**src/rtl/mag_cmp_seq.sv**
```systemverilog
// mag_cmp_seq: sequential magnitude comparator that scans two WIDTH-bit
// operands CHUNK bits per cycle, most significant chunk first, and stops at
// the first chunk that differs. Results (eq/lt/gt) are registered and held
// until the deciding cycle of the next comparison.
//
// Build option: define MAG_CMP_SEQ_SIGNED_EN to add the sgn input, which
// selects two's-complement ordering by inverting the operand MSBs in the
// top chunk. Without the macro the port is absent and ordering is unsigned.
//
// WIDTH must be a multiple of CHUNK.

// One 1-bit equal/greater cell of the chunk comparison chain.
module mag_cmp_bit (
  input  logic a,
  input  logic b,
  input  logic eq_in,
  input  logic gt_in,
  output logic eq_out_c,
  output logic gt_out_c
);

  // Greater is decided by the first (most significant) differing bit.
  assign gt_out_c = gt_in | (eq_in & a & ~b);
  assign eq_out_c = eq_in & ~(a ^ b);

endmodule

module mag_cmp_seq #(
  parameter int unsigned WIDTH = 16,
  parameter int unsigned CHUNK = 4
) (
  input  logic             clk,
  input  logic             rst_n,
  input  logic             start,
  input  logic [WIDTH-1:0] x,
  input  logic [WIDTH-1:0] y,
`ifdef MAG_CMP_SEQ_SIGNED_EN
  input  logic             sgn,
`endif
  output logic             busy,
  output logic             done,
  output logic             eq,
  output logic             lt,
  output logic             gt
);

  localparam int unsigned NCHUNK = WIDTH / CHUNK;
  localparam int unsigned IW     = (NCHUNK > 1) ? $clog2(NCHUNK) : 1;
  localparam logic [IW-1:0] IDX_TOP = IW'(NCHUNK - 1);

  typedef enum logic [1:0] {
    IDLE = 2'd0,
    SCAN = 2'd1,
    DONE = 2'd2
  } state_t;

  state_t           state_q, state_d;
  logic [WIDTH-1:0] xs_q, xs_d;
  logic [WIDTH-1:0] ys_q, ys_d;
  logic [IW-1:0]    idx_q, idx_d;
  logic             busy_d, done_d, eq_d, lt_d, gt_d;

  logic             top_inv_c;
  logic [CHUNK-1:0] xa_c, yb_c;
  logic [CHUNK:0]   eq_chain, gt_chain;
  logic             slice_eq_c, slice_gt_c;

`ifdef MAG_CMP_SEQ_SIGNED_EN
  logic sgn_q, sgn_d;

  // Signed ordering only alters the sign bits of the top chunk.
  assign top_inv_c = sgn_q & (idx_q == IDX_TOP);
`else
  assign top_inv_c = 1'b0;
`endif

  // Current chunk: operands are shifted left so the active slice is always on top.
  always_comb begin
    xa_c = xs_q[WIDTH-1 -: CHUNK];
    yb_c = ys_q[WIDTH-1 -: CHUNK];
    if (top_inv_c) begin
      xa_c[CHUNK-1] = ~xa_c[CHUNK-1];
      yb_c[CHUNK-1] = ~yb_c[CHUNK-1];
    end
  end

  // Chain of 1-bit cells, seeded at the MSB end as "equal so far, not greater".
  assign eq_chain[CHUNK] = 1'b1;
  assign gt_chain[CHUNK] = 1'b0;

  for (genvar i = 0; i < CHUNK; i++) begin : g_cell
    mag_cmp_bit u_bit (
      .a        (xa_c[i]),
      .b        (yb_c[i]),
      .eq_in    (eq_chain[i+1]),
      .gt_in    (gt_chain[i+1]),
      .eq_out_c (eq_chain[i]),
      .gt_out_c (gt_chain[i])
    );
  end

  assign slice_eq_c = eq_chain[0];
  assign slice_gt_c = gt_chain[0];

  // State register and all registered outputs; reset discards any scan in flight.
  always_ff @(posedge clk or negedge rst_n) begin
    if (!rst_n) begin
      state_q <= IDLE;
      xs_q    <= '0;
      ys_q    <= '0;
      idx_q   <= '0;
      busy    <= 1'b0;
      done    <= 1'b0;
      eq      <= 1'b0;
      lt      <= 1'b0;
      gt      <= 1'b0;
`ifdef MAG_CMP_SEQ_SIGNED_EN
      sgn_q   <= 1'b0;
`endif
    end else begin
      state_q <= state_d;
      xs_q    <= xs_d;
      ys_q    <= ys_d;
      idx_q   <= idx_d;
      busy    <= busy_d;
      done    <= done_d;
      eq      <= eq_d;
      lt      <= lt_d;
      gt      <= gt_d;
`ifdef MAG_CMP_SEQ_SIGNED_EN
      sgn_q   <= sgn_d;
`endif
    end
  end

  // Next-state and next-output logic; results change only on a deciding SCAN cycle.
  always_comb begin
    state_d = state_q;
    xs_d    = xs_q;
    ys_d    = ys_q;
    idx_d   = idx_q;
    busy_d  = busy;
    done_d  = 1'b0;
    eq_d    = eq;
    lt_d    = lt;
    gt_d    = gt;
`ifdef MAG_CMP_SEQ_SIGNED_EN
    sgn_d   = sgn_q;
`endif

    unique case (state_q)
      IDLE: begin
        if (start) begin
          xs_d    = x;
          ys_d    = y;
          idx_d   = IDX_TOP;
`ifdef MAG_CMP_SEQ_SIGNED_EN
          sgn_d   = sgn;
`endif
          busy_d  = 1'b1;
          state_d = SCAN;
        end
      end

      SCAN: begin
        if (!slice_eq_c) begin
          eq_d    = 1'b0;
          gt_d    = slice_gt_c;
          lt_d    = ~slice_gt_c;
          done_d  = 1'b1;
          state_d = DONE;
        end else if (idx_q == '0) begin
          eq_d    = 1'b1;
          lt_d    = 1'b0;
          gt_d    = 1'b0;
          done_d  = 1'b1;
          state_d = DONE;
        end else begin
          idx_d = idx_q - IW'(1);
          xs_d  = xs_q << CHUNK;
          ys_d  = ys_q << CHUNK;
        end
      end

      DONE: begin
        busy_d  = 1'b0;
        state_d = IDLE;
      end

      default: begin
        busy_d  = 1'b0;
        state_d = IDLE;
      end
    endcase
  end

endmodule

```
**config.mk**
```make
export PLATFORM = asap7
export DESIGN_NAME = mag_cmp_seq
export DESIGN_NICKNAME = d
export VERILOG_FILES = /design/src/rtl/mag_cmp_seq.sv
export SDC_FILE = /design/constraint.sdc
export NUM_CORES = 1
export LEC_CHECK = 0
export BUFFER_PORTS_ARGS = -buffer_cell BUFx4_ASAP7_75t_R
export CAP_MARGIN = 30
export CELL_PAD_IN_SITES_DETAIL_PLACEMENT = 1
export CELL_PAD_IN_SITES_GLOBAL_PLACEMENT = 2
export CORE_ASPECT_RATIO = 0.5
export CORE_MARGIN = 1.2
export CORE_UTILIZATION = 41
export CORNER = WC
export DETAILED_ROUTE_END_ITERATION = 6
export PLACE_DENSITY = 0.86
export SLEW_MARGIN = 15
export SYNTH_ARGS = -nofsm -noshare
export SYNTH_HDL_FRONTEND = slang
export SYNTH_SLANG_ARGS = --single-unit
```
**constraint.sdc**
```tcl
# times in ps, capacitances in fF
create_clock -name clk -period 1210 [get_ports clk]
set_clock_uncertainty 10 [all_clocks]
set_input_delay 302.5 -clock clk [delete_from_list [all_inputs] [get_ports clk]]
set_output_delay 302.5 -clock clk [all_outputs]
set_load 0.5 [all_outputs]
```
**asap7_excerpts/config.mk**
```make
# From asap7/config.mk (excerpt)
# The design's config.mk overrides what is set with ?=.
export DONT_USE_CELLS          = *x1p*_ASAP7* *xp*_ASAP7*
export DONT_USE_CELLS          += SDF* ICG*
export MIN_ROUTING_LAYER       ?= M2
export MIN_CLK_ROUTING_LAYER   ?= M4
export MAX_ROUTING_LAYER       ?= M7
```
**asap7_excerpts/tech.lef**
```lef
# From asap7/lef/asap7_tech_1x_201209.lef (excerpt)
LAYER M1
  TYPE ROUTING ;
  DIRECTION VERTICAL ;
  PITCH 0.036 ;
  WIDTH 0.018 ;
END M1
LAYER M2
  TYPE ROUTING ;
  DIRECTION HORIZONTAL ;
  WIDTH 0.018 ;
  PITCH 0.045 0.036 ;
END M2
LAYER M3
  TYPE ROUTING ;
  DIRECTION VERTICAL ;
  PITCH 0.036 ;
  WIDTH 0.018 ;
END M3
LAYER M4
  TYPE ROUTING ;
  DIRECTION HORIZONTAL ;
  PITCH 0.048 ;
  WIDTH 0.024 ;
END M4
LAYER M5
  TYPE ROUTING ;
  DIRECTION VERTICAL ;
  PITCH 0.048 ;
  WIDTH 0.024 ;
END M5
LAYER M6
  TYPE ROUTING ;
  DIRECTION HORIZONTAL ;
  PITCH 0.064 ;
  WIDTH 0.032 ;
END M6
LAYER M7
  TYPE ROUTING ;
  DIRECTION VERTICAL ;
  PITCH 0.064 ;
  WIDTH 0.032 ;
  TYPE ROUTING ;
  DIRECTION VERTICAL ;
END M7
# From asap7/lef/asap7sc7p5t_28_R_1x_220121a.lef (excerpt)
SITE asap7sc7p5t
  CLASS CORE ;
  SIZE 0.054 BY 0.270 ;
END asap7sc7p5t
```
**asap7_excerpts/setRC.tcl**
```tcl
# From asap7/setRC.tcl (excerpt)
# kohm/um and fF/um, for estimates until the routed wires are extracted.
set_layer_rc -layer M2 -resistance 4.62311E-02 -capacitance 1.84542E-01
set_layer_rc -layer M3 -resistance 3.63251E-02 -capacitance 1.53955E-01
set_layer_rc -layer M4 -resistance 2.03083E-02 -capacitance 1.89434E-01
set_layer_rc -layer M5 -resistance 1.93005E-02 -capacitance 1.71593E-01
set_layer_rc -layer M6 -resistance 1.18619E-02 -capacitance 1.76146E-01
set_layer_rc -layer M7 -resistance 1.25311E-02 -capacitance 1.47030E-01
set_wire_rc -signal -resistance 3.23151E-02 -capacitance 1.73323E-01
set_wire_rc -clock -resistance 5.13971E-02 -capacitance 1.44549E-01
```
**asap7_excerpts/cells.lib**
```liberty
/* Excerpt of the cell library that the flow read, with its values unchanged. It holds, for a
   selection of cell families, the type with the most total area after synthesis (run 1). It also
   covers part of the worst setup path after synthesis (run 1). Delay tables are given for some arcs
   of that path, cut to the rows and columns near its slews and loads. Where several tables fit an
   arc's edges, the slowest sets its delay; tables that set no delay on this path are left out. All
   files have the units and conditions of the first. Everything else is left out. */
/* asap7/lib/NLDM/asap7sc7p5t_AO_RVT_SS_nldm_211120.lib.gz */
library (asap7sc7p5t_AO_RVT_SS_nldm_211120) {
  delay_model : table_lookup;
  capacitive_load_unit (1,ff);
  leakage_power_unit : "1pW";
  time_unit : "1ps";
  voltage_unit : "1V";
  input_threshold_pct_fall : 50;
  input_threshold_pct_rise : 50;
  nom_temperature : 100;
  nom_voltage : 0.63;
  output_threshold_pct_fall : 50;
  output_threshold_pct_rise : 50;
  slew_lower_threshold_pct_fall : 10;
  slew_lower_threshold_pct_rise : 10;
  slew_upper_threshold_pct_fall : 90;
  slew_upper_threshold_pct_rise : 90;
  operating_conditions (PVT_0P63V_100C) {
    process : 1;
    temperature : 100;
    voltage : 0.63;
  }
  lu_table_template (delay_template_7x7_x1) {
    variable_1 : input_net_transition;
    variable_2 : total_output_net_capacitance;
  }
  cell (AO21x1_ASAP7_75t_R) {
    area : 0.08748;
    leakage_power () {
      value : 1595.57;
    }
    pin (Y) {
      direction : output;
      function : "(A1 * A2) + (B)";
    }
    pin (A1) {
      direction : input;
      capacitance : 0.514506;
    }
    pin (A2) {
      direction : input;
      capacitance : 0.528252;
    }
    pin (B) {
      direction : input;
      capacitance : 0.529141;
    }
  }
  cell (AO21x2_ASAP7_75t_R) {
    area : 0.10206;
    pin (Y) {
      direction : output;
      function : "(A1 * A2) + (B)";
      timing () {
        related_pin : "A1";
        timing_sense : positive_unate;
        timing_type : combinational;
        cell_fall (delay_template_7x7_x1) {
          index_1 ("10, 20, 40");
          index_2 ("1.44, 2.88");
          values ( \
            "38.3347, 43.5485", \
            "40.9949, 46.3296", \
            "47.3622, 52.8475" \
          );
        }
      }
    }
    pin (A1) {
      direction : input;
      capacitance : 0.514953;
    }
    pin (A2) {
      direction : input;
      capacitance : 0.529686;
    }
    pin (B) {
      direction : input;
      capacitance : 0.530288;
    }
  }
}
/* asap7/lib/NLDM/asap7sc7p5t_INVBUF_RVT_SS_nldm_220122.lib.gz */
library (asap7sc7p5t_INVBUF_RVT_SS_nldm_211120) {
  lu_table_template (delay_template_7x7_x1) {
    variable_1 : input_net_transition;
    variable_2 : total_output_net_capacitance;
  }
  cell (BUFx12f_ASAP7_75t_R) {
    area : 0.26244;
    pin (Y) {
      direction : output;
      function : "A";
      timing () {
        related_pin : "A";
        timing_sense : positive_unate;
        timing_type : combinational;
        cell_rise (delay_template_7x7_x1) {
          index_1 ("20, 40");
          index_2 ("5.76, 11.52, 23.04");
          values ( \
            "26.4584, 30.3715, 37.3318", \
            "32.95, 36.8993, 43.8158" \
          );
        }
        cell_fall (delay_template_7x7_x1) {
          index_1 ("10, 20");
          index_2 ("5.76, 11.52, 23.04");
          values ( \
            "25.4986, 28.969, 34.8363", \
            "29.0593, 32.5401, 38.3437" \
          );
        }
      }
    }
    pin (A) {
      direction : input;
      capacitance : 2.17579;
    }
  }
  cell (INVx11_ASAP7_75t_R) {
    area : 0.18954;
    pin (Y) {
      direction : output;
      function : "!A";
      timing () {
        related_pin : "A";
        timing_sense : negative_unate;
        timing_type : combinational;
        cell_fall (delay_template_7x7_x1) {
          index_1 ("10, 20");
          index_2 ("5.76, 11.52");
          values ( \
            "9.07499, 11.7423", \
            "11.9109, 15.3486" \
          );
        }
      }
    }
    pin (A) {
      direction : input;
      capacitance : 5.8646;
    }
  }
  cell (INVx1_ASAP7_75t_R) {
    area : 0.04374;
    leakage_power () {
      value : 707.158;
    }
    pin (Y) {
      direction : output;
      function : "!A";
    }
    pin (A) {
      direction : input;
      capacitance : 0.578766;
    }
  }
}
/* asap7/lib/NLDM/asap7sc7p5t_OA_RVT_SS_nldm_211120.lib.gz */
library (asap7sc7p5t_OA_RVT_SS_nldm_211120) {
  lu_table_template (delay_template_7x7_x1) {
    variable_1 : input_net_transition;
    variable_2 : total_output_net_capacitance;
  }
  cell (OA211x2_ASAP7_75t_R) {
    area : 0.11664;
    leakage_power () {
      value : 2244.72;
    }
    pin (Y) {
      direction : output;
      function : "(A1 * B * C) + (A2 * B * C)";
    }
    pin (A1) {
      direction : input;
      capacitance : 0.452518;
    }
    pin (A2) {
      direction : input;
      capacitance : 0.481403;
    }
    pin (B) {
      direction : input;
      capacitance : 0.364942;
    }
    pin (C) {
      direction : input;
      capacitance : 0.375156;
    }
  }
  cell (OA21x2_ASAP7_75t_R) {
    area : 0.10206;
    pin (Y) {
      direction : output;
      function : "(A1 * B) + (A2 * B)";
      timing () {
        related_pin : "B";
        timing_sense : positive_unate;
        timing_type : combinational;
        when : "(A1 * !A2)";
        cell_rise (delay_template_7x7_x1) {
          index_1 ("40, 80, 160");
          index_2 ("1.44, 2.88");
          values ( \
            "40.1875, 45.9779", \
            "48.4416, 54.4008", \
            "60.4605, 66.692" \
          );
        }
      }
    }
    pin (A1) {
      direction : input;
      capacitance : 0.513005;
    }
    pin (A2) {
      direction : input;
      capacitance : 0.542924;
    }
    pin (B) {
      direction : input;
      capacitance : 0.531608;
    }
  }
}
/* asap7/lib/NLDM/asap7sc7p5t_SEQ_RVT_SS_nldm_220123.lib */
library (asap7sc7p5t_SEQ_RVT_SS_nldm_220123) {
  cell (DFFASRHQNx1_ASAP7_75t_R) {
    area : 0.37908;
    leakage_power () {
      value : 4004.39;
    }
    pin (QN) {
      direction : output;
      function : "IQN";
    }
    pin (CLK) {
      direction : input;
      capacitance : 0.433982;
    }
    pin (D) {
      direction : input;
      capacitance : 0.527811;
    }
    pin (RESETN) {
      direction : input;
      capacitance : 0.704025;
    }
    pin (SETN) {
      direction : input;
      capacitance : 1.02641;
    }
    ff (IQN,IQNN) {
      clear : "!SETN";
      clocked_on : "CLK";
      next_state : "!D";
      preset : "!RESETN";
    }
  }
}
/* asap7/lib/NLDM/asap7sc7p5t_SIMPLE_RVT_SS_nldm_211120.lib.gz */
library (asap7sc7p5t_SIMPLE_RVT_SS_nldm_211120) {
  lu_table_template (delay_template_7x7_x1) {
    variable_1 : input_net_transition;
    variable_2 : total_output_net_capacitance;
  }
  cell (AND3x1_ASAP7_75t_R) {
    area : 0.08748;
    leakage_power () {
      value : 1507.8;
    }
    pin (Y) {
      direction : output;
      function : "(A * B * C)";
    }
    pin (A) {
      direction : input;
      capacitance : 0.548668;
    }
    pin (B) {
      direction : input;
      capacitance : 0.511133;
    }
    pin (C) {
      direction : input;
      capacitance : 0.510343;
    }
  }
  cell (NAND3x1_ASAP7_75t_R) {
    area : 0.16038;
    pin (Y) {
      direction : output;
      function : "(!A) + (!B) + (!C)";
      timing () {
        related_pin : "C";
        timing_sense : negative_unate;
        timing_type : combinational;
        cell_rise (delay_template_7x7_x1) {
          index_1 ("5, 10");
          index_2 ("1.44, 2.88, 5.76");
          values ( \
            "25.4855, 35.0148, 53.7367", \
            "27.2082, 36.7622, 55.5866" \
          );
        }
      }
    }
    pin (A) {
      direction : input;
      capacitance : 1.2053;
    }
    pin (B) {
      direction : input;
      capacitance : 1.17111;
    }
    pin (C) {
      direction : input;
      capacitance : 1.11928;
    }
  }
}
```
After elaboration in Yosys (flattened, before gate mapping) --
Cells that the tools add are included.
Storage, ports and cells: register bits after elaboration 41, input bits 35, logic and storage cells 76
Cells by class: $add $sub $neg 1, equality and inequality tests 6, multiplexer cells 26, bitwise operators 27, reductions and logical operators 7
Operators with widths (number):
- 16-bit two-way mux | 6
- 16-bit one-hot mux with 2 select lines | 2
- 2-bit two-way mux | 6
- 1-bit AND | 10
- 1-bit inverter | 10
- 1-bit two-way mux | 9
- 2-bit one-hot mux with 2 select lines | 2
- 2-bit inequality test, second input constant | 3
- 2-bit AND reduction | 3
- 2-bit zero test | 2
- 4-bit AND reduction | 1
- 1-bit bitwise XOR | 4
- 3-bit inequality test, second input constant | 1
- 1-bit OR | 3
- 2-bit by 1-bit == test with 1-bit output, second input constant | 1
- 2-bit by 1-bit inequality test with 1-bit output, second input constant | 1
- 1-bit one-hot mux with 2 select lines | 1
- 2-bit nonzero test | 1
- 2-bit by 1-bit subtractor with 2-bit output, second input constant | 1

Longest topological paths before layout --
Gate-level depths: netlist (run 1).
depth after elaboration 9, gate-level depth with buffers 8

Hierarchy --
A second synthesis (run 1) with hierarchy kept.
Second synthesis, totals: cell total of the unflattened synthesis 207, area total of the unflattened synthesis 33.228 um^2
By module, submodules not included:
- mag_cmp_seq | instances 1, cells an instance 191, area each 30.837 um^2
- mag_cmp_bit | instances 4, cells an instance 4, area each 0.598 um^2

Least setup slack after synthesis (run 1) --
Ideal clock, no wire load.
path type input -> register, start input start, end register xs_q[10], setup time 11.9 ps, arrival 492.4 ps, path slack 695.6 ps, cell stages on the path 6, path buffers 2, cells stage by stage NAND3x1 > OA21x2 > BUFx12f > INVx11 > BUFx12f > AO21x2
Between the ends: longest elaborated chain between the ends 2
RTL lines:
- start, declared | line 34 | input logic start,
- 2-bit inequality test (no source line)
- 4-bit AND reduction (no source line)
- end signal, assigned | line 122 | xs_q <= xs_d;
- end, declared | line 58 | logic [WIDTH-1:0] xs_q, xs_d;
No other way between the ends. A chain may end at the register's enable or synchronous reset.

Final worst setup path (run 1) --
start register state_q[1], end register xs_q[14]
Between the ends: longest elaborated chain between the ends 3, elaborated cells on any way between the ends 8, those cells by class 4 x eq/ne; 1 x mux; 3 x reduce/logical
RTL lines:
- start, declared | line 57 | state_t state_q, state_d;
- start signal, assigned | line 121 | state_q <= state_d;
- 2-bit by 1-bit == test with 1-bit output or 2-bit zero test (tied branches) | line 151 | unique case (state_q)
- 2-bit inequality test (no source line) or 2-bit nonzero test (tied branches)
- 4-bit AND reduction (no source line)
Several ways; a longest one is shown, not always the timed one.

Cells and area after synthesis (run 1), for the excerpt's cell types --
Instances and area:
- DFFASRHQNx1 | number 41, total area 15.542 um^2
- OA211x2 | number 25, total area 2.916 um^2
- AO21x1 | number 32, total area 2.799 um^2
- AND3x1 | number 25, total area 2.187 um^2
- AO21x2 | number 18, total area 1.837 um^2
- INVx1 | number 41, total area 1.793 um^2
- BUFx12f | number 3, total area 0.787 um^2
- OA21x2 | number 4, total area 0.408 um^2
- INVx11 | number 1, total area 0.190 um^2
- NAND3x1 | number 1, total area 0.160 um^2
- types not in the excerpt (16) | number 50, total area 5.351 um^2
- total | number 241, total area 33.971 um^2

Slew, load and delay along the worst setup path after synthesis (run 1) --
Ideal clock, no wire load.
Start of the path: path type input -> register, arrival at the input port 302.5 ps
Arcs:
- NAND3x1 | timing arc C -> Y, edge in and out fall -> rise, input slew 0.0 ps, load capacitance 3.37 fF, cell delay 36.4 ps
- OA21x2 | timing arc B -> Y, edge in and out rise -> rise, input slew 67.6 ps, load capacitance 2.18 fF, cell delay 48.9 ps
- BUFx12f | timing arc A -> Y, edge in and out rise -> rise, input slew 25.3 ps, load capacitance 9.33 fF, cell delay 30.6 ps
- INVx11 | timing arc A -> Y, edge in and out rise -> fall, input slew 18.6 ps, load capacitance 7.39 fF, cell delay 12.5 ps
- BUFx12f | timing arc A -> Y, edge in and out fall -> fall, input slew 12.4 ps, load capacitance 5.13 fF, cell delay 26.0 ps
- AO21x2 | timing arc A1 -> Y, edge in and out fall -> fall, input slew 12.2 ps, load capacitance 0.52 fF, cell delay 35.6 ps
End of the path: arrival 492.4 ps, data required time 1188.1 ps, path slack 695.6 ps

==> results by group, run 1 <==
Final layout
  • Fin nets: 347
  • Share of layout cells above drive strength 1: 34.8%
  • Fill cells: ~560
  • N_diodes: 0
  • Area Overhead vs Synth: 18.7%
  • Core Util, Final: 50.7%

CTS
  • CTS Buf Count: 5
  • Root Buffer: BUFx4
  • Hold-fix buffers, CTS: 0
  • PostCTS Resize Cnt: 0
  • Clk buf depth: 2
  • H-Tree Level Count: 2
  • Setup bufs post-CTS: 0
  • CTS tree: built
  • Clock Sinks: a little over 40
  • Worst-Skew Late Latency: slightly above 80 ps
  • Reg clk slew, reported paths: between 30 and 40 ps

Routing
  • Drt first pass iters: 2
  • Via count: 2,429
  • DRT iter0 DRCs: 30
  • Antenna Nets Post-Route: 0
  • WL final: around 690 um
  • Routed length per instance: ~1.9 um
  • Residual DRC: 0
  • Vias per inst: between 6 and 7

Job
  • Maximum capacitance violations: 0

Synthesis
  • Synth warnings: 1
  • Synthesized flop and latch total: between 40 and 50
  • Syn Area/Cell: between 0.1 and 0.15 um^2
  • Post-synthesis sequential area ratio: 45.8%
  • Unique cell type count in the Yosys netlist: 26
  • Cell Area, Synth: ~34 um^2
  • Ys async rst share: 100%
  • Largest area contributor in the netlist: DFFASRHQNx1
  • Synth top cells by count: DFFASRHQNx1, INVx1, AO21x1
  • Share of the synthesized area in the top cell type: a little under half
  • Cells after Synth: approximately 240
  • Prevailing post-synth register cell: DFFASRHQNx1
  • Synth top area cells: DFFASRHQNx1, OA211x2, AO21x1

Worst setup path
  • Startpoint types: register
  • Worst setup EP type: register
  • Crit path kind: register to register
  • Arr. time, crit path: roughly 720 ps
  • Critical path required time: about 1300 ps
  • Crit-path max FO: 33

Power and ir drop
  • Pwr/cell area: roughly 4300 mW/mm^2
  • Switching portion of total power: a little over a third
  • Maximum VDD drop: around 1.4 mV
  • Net Switching: ~0.063 mW
  • Register share of total power: between 30% and 40%
  • P_int: 0.111 mW
  • Combinational Power Share: between 50% and 60%
  • Clock network power share: between 10% and 20%
  • Leak: around 380 nW

Timing
  • Tcrit/Tclk final: approximately 54%
  • Min Clock Period, post-route: between 600 and 700 ps
  • Slew margin rel.: between 20 and 25%
  • Setup Total Neg Slack: 0 ps
  • Max-slew violations: 0
  • RSZ-0062 raised after global routing: false
  • Slew @ Worst Pin: approximately 240 ps
  • Fmax: about 1500 MHz
  • Hold violation count in the final report: 0
  • Number of endpoints failing setup at the final stage: 0

Floorplanning
  • Row Count: 23
  • Core Area: a little under 80 um^2
  • Initial core utilization: around 43%
  • Num ports: 40
  • Vert. Die Dim: just under 9 um
  • Die width: 15.3 um
  • Die area: 135 um^2

Placed design
  • I/O Buffers: 39
  • Final GP Congestion: about 0.51
  • Dpl hpwl: ~480 um

Global route
  • Vias in the first global route: 2,420
  • Total global routing overflow: 0
  • First-pass GRT wire length: 1.14 mm
  • Largest net degree at the start of global routing: 42
  • Total Routing Usage GR: ~6.7%

Status
  • Status: complete, no violations

Worst hold path
  • Worst hold-check path type: register to register
worst max-delay path, stage by stage (launching register included):
cell         delay (ps)
DFFASRHQNx1          91
BUFx2                84
NAND2x1             134
BUFx2               127
OA21x2               99
INVx11               32
AO21x2               46
worst paths after layout:
check | startpoint | endpoint | slack [ps] | cells after the start
worst max-delay path | state_q[1] | xs_q[14] | 554 | 6
worst min-delay path | eq | eq | 88 | 3
worst max register to register | state_q[1] | xs_q[14] | 554 | 6
worst min register to register | eq | eq | 88 | 3
max in group asynchronous | rst_n | ys_q[0] | 910 | 1
min in group asynchronous | rst_n | eq | 230 | 1
area by class of cell:
class / instances / area (um^2) / area share, %
sequential: 41 / 15.5 / 38.6
multi-input combinational: 138 / 14.4 / 35.7
timing repair buffer: 43 / 4.27 / 10.6
inverter: 42 / 1.98 / 4.92
tie: 41 / 1.79 / 4.45
tap: 46 / 1.34 / 3.33
clock buffer: 7 / 0.919 / 2.28
clock inverter: 1 / 0.0875 / 0.217
flip-flops by register name (all words and copies together) (netlist names):
register / cells
lt: 1
gt: 1
busy: 1
ys_q: 16
eq: 1
done: 1
state_q: 2
xs_q: 16
idx_q: 2
per-layer routing:
metal	GRT usage, %	share of wire, %	up-vias	wire length [um]
M1	-	-	928	-
M2	15.2	42	1369	287
M3	12.2	45	104	307
M4	2.63	8.3	28	57
M5	2.66	4.8	0	33
M6	0	0	0	0
M7	0	0	-	0
power by group through the flow:
| stage | Clock [mW] | Combinational (mW) | Sequential, mW |
|---|---|---|---|
| 2_1_floorplan | 0 | 0.0902 | 0.0579 |
| 6_report | 0.0225 | 0.0948 | 0.0578 |
| 3_5_place_dp | 0 | 0.0951 | 0.0589 |
| 3_3_place_gp | 0 | 0.0936 | 0.0585 |
| 4_1_cts | 0.0228 | 0.0952 | 0.0580 |
| 5_1_grt | 0.0238 | 0.101 | 0.0588 |
cells by family (layout without fill, tap and decap cells):
kind of cell	after synthesis	count (layout)	synth area share [%]
flip-flops	41	41	45.8
other	1	41	0.129
AO/OA/AOI/OAI	93	93	29.3
AND/OR/NAND/NOR	41	41	11.1
buffers and inverters	61	93	11.8
XOR/XNOR	4	4	1.89
through the flow:
stage	std cells	total power, mW	setup slack (ps)	hold slack [ps]	instance area (um^2)
finish	359	0.175	554	88.4	40.3
global route	359	0.184	524	96.0	40.3
CTS	359	0.176	566	89.6	40.3
detailed placement	351	0.154	546	89.8	39.3
global placement	351	0.152	552	88.3	39.3
floorplan	281	0.148	696	86.7	35.7
cells in the final DEF (no fill, tap or decap), types with 2 or more instances in the layout:
| cell | instances |
|---|---|
| XOR2x2 | 4 |
| TIEHIx1 | 41 |
| AO21x1 | 32 |
| AO22x1 | 9 |
| NAND2x1 | 3 |
| OR3x1 | 3 |
| NOR2x1 | 2 |
| AND2x2 | 4 |
| INVx1 | 41 |
| DFFASRHQNx1 | 41 |
| AO21x2 | 18 |
| OA211x2 | 25 |
| AND3x1 | 25 |
| OA21x2 | 4 |
| OA31x2 | 2 |
| BUFx4 | 44 |
| BUFx10 | 2 |
| BUFx2 | 4 |
Note: power is estimated with default switching activity, not from simulation.
==> run 2, diff against run 1 <==
Settings changed: CORE_UTILIZATION 41 to 34, PLACE_DENSITY 0.86 to 0.77.
Clock period 1210 ps to 560 ps, I/O delays scaled along.
==> results by group, run 2 (synthesized netlist as in run 1, its figures left out) <==
Status
  • Status: complete, no violations

Worst setup path
  • R2R setup slack: between 70 and 80 ps
  • Crit-path max FO: 26
  • Critical-path cell list: XOR2x2 -> OR5x1 -> BUFx2 -> NAND2x1 -> OA31x2
  • Arr. time, crit path: ~530 ps
  • Crit path kind: register to register
  • Critical path required time: about 610 ps
  • Startpoint types: register
  • CP max stage cell: DFFASRHQNx1
  • CP peak stage delay: 122 ps
  • Worst setup EP type: register

Global route
  • Total global routing overflow: 0
  • First-pass GRT wire length: between 1 and 1.5 mm
  • Total Routing Usage GR: roughly 5.8%
  • Vias in the first global route: roughly 2,400
  • Largest net degree at the start of global routing: 42

Final layout
  • Core Util, Final: ~43%
  • Fill cells: 603
  • Most common cell after layout, fill and taps aside: BUFx4
  • N_diodes: 0
  • Share of layout cells above drive strength 1: a little over a third
  • Register Area: between 15 and 20 um^2
  • Multi-input gate area: 14.4 um^2
  • Commonest non-fill, non-tap cells in the layout: BUFx4, INVx1, DFFASRHQNx1, TIEHIx1, AO21x1
  • Area Overhead vs Synth: 19.4%
  • Finished Layout Cells: ~370
  • Post-layout instance area: about 41 um^2
  • Largest regs: xs_q (16), ys_q (16)
  • Fin nets: roughly 350

Routing
  • Residual DRC: 0
  • WL final: between 700 and 800 um
  • Drt first pass iters: 2
  • Wl on M2: roughly 300 um
  • WL M3: 335 um
  • Routed length per instance: slightly below 2 um
  • Vias per inst: 6.63
  • Via count: 2,435
  • Antenna Nets Post-Route: 0
  • WL M4: approximately 48 um
  • DRT iter0 DRCs: 27

Floorplanning
  • Initial core utilization: 35.7%
  • Core Area: around 95 um^2
  • Num ports: 40
  • Vert. Die Dim: ~9.5 um
  • Die area: approximately 160 um^2
  • Die width: approximately 17 um
  • Row Count: 25

Power and ir drop
  • Pwr/cell area: around 9000 mW/mm^2
  • Leak: roughly 380 nW
  • Maximum VDD drop: between 1.5 and 2 mV

Timing
  • Tcrit/Tclk final: approximately 87%
  • Setup Total Neg Slack: 0 ps
  • Hold Worst Slack: roughly 69 ps
  • Hold violation count in the final report: 0
  • Slew @ Worst Pin: roughly 150 ps
  • Min Clock Period, post-route: 488 ps
  • Fmax: 2050 MHz
  • Slew margin rel.: about 54%
  • RSZ-0062 raised after global routing: false
  • Max-slew violations: 0
  • Number of endpoints failing setup at the final stage: 0

CTS
  • H-Tree Level Count: 2
  • Worst-Skew Late Latency: ~83 ps
  • CTS tree: built
  • CTS Buf Count: 5
  • Setup bufs post-CTS: 0
  • Hold-fix buffers, CTS: 0
  • PostCTS Resize Cnt: 0
  • Clk buf depth: 2
  • Reg clk slew, reported paths: a little under 40 ps
  • Clock Sinks: 41
  • Root Buffer: BUFx4

Placed design
  • DP Area: between 30 and 40 um^2
  • Final GP Congestion: roughly 0.53
  • Dpl hpwl: 515 um
  • I/O Buffers: 39
  • Placed Cells incl. Taps: 359

Job
  • Maximum capacitance violations: 0

Worst hold path
  • Worst hold-check path type: primary input to async pin
-- run 2: worst max-delay path, delay by kind of cell (launching register included) --
family                    cells  cell delay, ps
and+or+nand+nor               2             139
DFF                           1             122
buffers and inverters         1              76
AOI/OAI and AO/OA             1              56
xor gates and xnor gates      1              55
-- run 2: cell type report --
| class | instances | share of cell area [%] |
|---|---|---|
| Timing Repair Buffer | 47 | 11.3 |
| Clock buffer | 6 | 1.69 |
| Sequential cell | 41 | 38.3 |
| Inverter | 42 | 4.89 |
| Multi-Input combinational cell | 138 | 35.4 |
| Clock inverter | 2 | 0.395 |
| Tap cell | 50 | 3.59 |
| Tie cell | 41 | 4.42 |
-- run 2: final timing paths --
| check | from | end | cells past startpoint |
|---|---|---|---|
| min | rst_n | busy | 1 |
| min reg2reg | eq | eq | 3 |
| min in group clk | x[1] | xs_q[1] | 2 |
| max | ys_q[15] | gt | 5 |
| max reg2reg | ys_q[15] | gt | 5 |
| max in group asynchronous | rst_n | ys_q[14] | 1 |
-- run 2: power by group --
group | leakage, nW | switching [mW] | total, mW | internal, mW
Sequential | 94.9 | 0.0142 | 0.125 | 0.111
Combinational | 268 | 0.100 | 0.207 | 0.107
Clock | 14.0 | 0.0233 | 0.0420 | 0.0186
Total | 377 | 0.138 | 0.374 | 0.236
-- run 2: layer usage --
metal | vias up | GRT usage, % | share of wire [%]
M4 | 34 | 2.21 | 6.7
M5 | 0 | 2.28 | 4.8
M3 | 109 | 11.5 | 47
M1 | 936 | - | -
M7 | - | 0 | 0
M2 | 1356 | 12.2 | 41
M6 | 0 | 0 | 0
-- run 2: metrics by stage --
step	total power, mW	worst slack [ps]
after floorplan	0.320	105
after global placement	0.332	92.1
after detailed placement	0.335	78.8
after CTS	0.377	74.4
after global routing	0.393	54.6
final	0.374	72.2
==> run 3, diff against run 2 <==
Settings changed: ABC_AREA from default to 1.
==> results by group, run 3 <==
Power and ir drop
  • Leak: 398 nW
  • Tot Pwr: 0.398 mW
  • Maximum VDD drop: approximately 2.2 mV
  • Pwr/cell area: 9220 mW/mm^2

Timing
  • Number of endpoints failing setup at the final stage: 0
  • Slew margin rel.: 48.9%
  • Max-slew violations: 0
  • Hold Worst Slack: roughly 74 ps
  • Fmax: roughly 2200 MHz
  • Min Clock Period, post-route: about 450 ps
  • Hold violation count in the final report: 0
  • Setup Total Neg Slack: 0 ps
  • Slew @ Worst Pin: 164 ps
  • RSZ-0062 raised after global routing: false
  • Tcrit/Tclk final: between 80% and 90%

Worst setup path
  • Arr. time, crit path: between 400 and 500 ps
  • Worst setup EP type: register
  • Critical path required time: 603 ps
  • Crit-path most repeated cell: NOR2x1
  • Startpoint types: register
  • CP peak stage delay: 120 ps
  • CP max stage cell: DFFASRHQNx1
  • Crit path kind: register to register
  • Critical-path cell list: XOR2x2 -> NOR2x2 -> NAND3x1 -> OAI21x1 -> BUFx3 -> NOR2x1 -> NOR2x1
  • CP top delay family: flip-flops
  • Buffers & Inverters on Critical Path: 1
  • Crit-path max FO: 26

Synthesis
  • Cells after Synth: 270
  • Syn Area/Cell: approximately 0.13 um^2
  • Synthesized flop and latch total: 41
  • Largest area contributor in the netlist: DFFASRHQNx1
  • Unique cell type count in the Yosys netlist: 20
  • Cell with the most instances after synthesis: NOR2x1
  • Synth top cells by count: NOR2x1, DFFASRHQNx1, INVx1
  • Ys async rst share: between 90% and 100%
  • Share of the synthesized area in the top cell type: around 43%
  • Prevailing post-synth register cell: DFFASRHQNx1
  • Synth top area cells: DFFASRHQNx1, NOR2x1, AOI21x1
  • Cell Area, Synth: about 36 um^2
  • Synth warnings: 1
  • Post-synthesis sequential area ratio: a little over two fifths

Routing
  • Drt first pass iters: 3
  • Residual DRC: 0
  • Via count: ~2,300
  • WL final: between 600 and 700 um
  • DRT iter0 DRCs: 38
  • Antenna Nets Post-Route: 0
  • Routed length per instance: between 1.5 and 2 um
  • Vias per inst: ~5.8

CTS
  • H-Tree Level Count: 2
  • Reg clk slew, reported paths: 34 ps
  • Worst-Skew Late Latency: roughly 80 ps
  • Setup bufs post-CTS: 0
  • Root Buffer: BUFx4
  • PostCTS Resize Cnt: 0
  • CTS Buf Count: 5
  • Clk buf depth: 2
  • Hold-fix buffers, CTS: 0
  • CTS tree: built
  • Clock Sinks: roughly 40

Global route
  • First-pass GRT wire length: approximately 1.1 mm
  • Total Routing Usage GR: 5.35%
  • Vias in the first global route: approximately 2,400
  • Total global routing overflow: 0
  • Largest net degree at the start of global routing: 50

Floorplanning
  • Core Area: slightly above 100 um^2
  • Die area: approximately 160 um^2
  • Row Count: 26
  • Die width: roughly 17 um
  • Initial core utilization: around 35%
  • Num ports: 40
  • Vert. Die Dim: 9.68 um

Final layout
  • Fin nets: slightly below 400
  • Area Overhead vs Synth: 20.1%
  • Largest regs: xs_q (16), ys_q (16)
  • Fill cells: between 600 and 700
  • Commonest non-fill, non-tap cells in the layout: NOR2x1, BUFx4, DFFASRHQNx1, TIEHIx1, INVx1
  • Share of layout cells above drive strength 1: 18.3%
  • N_diodes: 0
  • Most common cell after layout, fill and taps aside: NOR2x1

Placed design
  • I/O Buffers: 39
  • Final GP Congestion: slightly above 0.5
  • Dpl hpwl: a little under 500 um

Status
  • Status: complete, no violations

Worst hold path
  • Worst hold-check path type: primary input to async pin

Job
  • Maximum capacitance violations: 0
## run 3: layout make-up
| type | instances | area, um^2 | area share [%] |
|---|---|---|---|
| clock buffer | 7 | 0.758 | 1.75 |
| inverter | 39 | 1.72 | 3.98 |
| multi-input combinational | 176 | 17.3 | 40.0 |
| sequential | 41 | 15.5 | 36.0 |
| tap | 52 | 1.52 | 3.51 |
| tie | 41 | 1.79 | 4.15 |
| timing repair buffer | 46 | 4.59 | 10.6 |
## run 3: kinds of logic after synthesis
kind of cell / share of synthesized area, %
xor+xnor: 1.78
compound gates: 19.3
simple gates: 27.0
other cells: 0.122
flops: 43.2
buf+inv: 8.63
## run 3: final timing paths
| path | from | endpoint | slack, ps | depth (start not counted) |
|---|---|---|---|---|
| min in group clk | xs_q[3] | xs_q[3] | 74 | 1 |
| min | rst_n | ys_q[1] | 74 | 1 |
| min reg2reg | xs_q[3] | xs_q[3] | 74 | 1 |
| max reg2reg | ys_q[15] | xs_q[9] | 108 | 7 |
| max | ys_q[15] | xs_q[9] | 108 | 7 |
| max in group asynchronous | rst_n | ys_q[14] | 424 | 1 |
## run 3: routing by layer
| layer | vias up | track usage (%) | wire, um |
|---|---|---|---|
| M7 | - | 0 | 0 |
| M6 | 0 | 0 | 0 |
| M5 | 0 | 1.61 | 23 |
| M4 | 30 | 2.06 | 37 |
| M3 | 75 | 10.6 | 314 |
| M2 | 1279 | 11.8 | 292 |
| M1 | 944 | - | - |
## run 3: power by group
part	switching [mW]	total [mW]	internal, mW	leakage [nW]
combinational	0.126	0.213	0.0872	281
sequential	0.0251	0.146	0.120	104
clock	0.0211	0.0398	0.0187	12.5
total	0.172	0.398	0.226	398
## run 3: per-stage QoR
step                      instance area, um^2  std cells  utilization, %  setup WS [ps]
after floorplan                          37.7        310               -            108
after global placement                   42.5        395            41.8            113
after detailed placement                 42.5        395            41.8            107
after CTS                                43.2        402            42.6            108
after global routing                     43.2        402            42.6           91.0
final                                    43.2        402            42.6            108
## run 3: worst register-to-register path: cells and delay by family (launching register included)
kind | cells | stage delay, ps
AO/OA/AOI/OAI | 1 | 27
XOR/XNOR | 1 | 62
buffers and inverters | 1 | 88
flip-flops | 1 | 120
AND/OR/NAND/NOR | 4 | 119
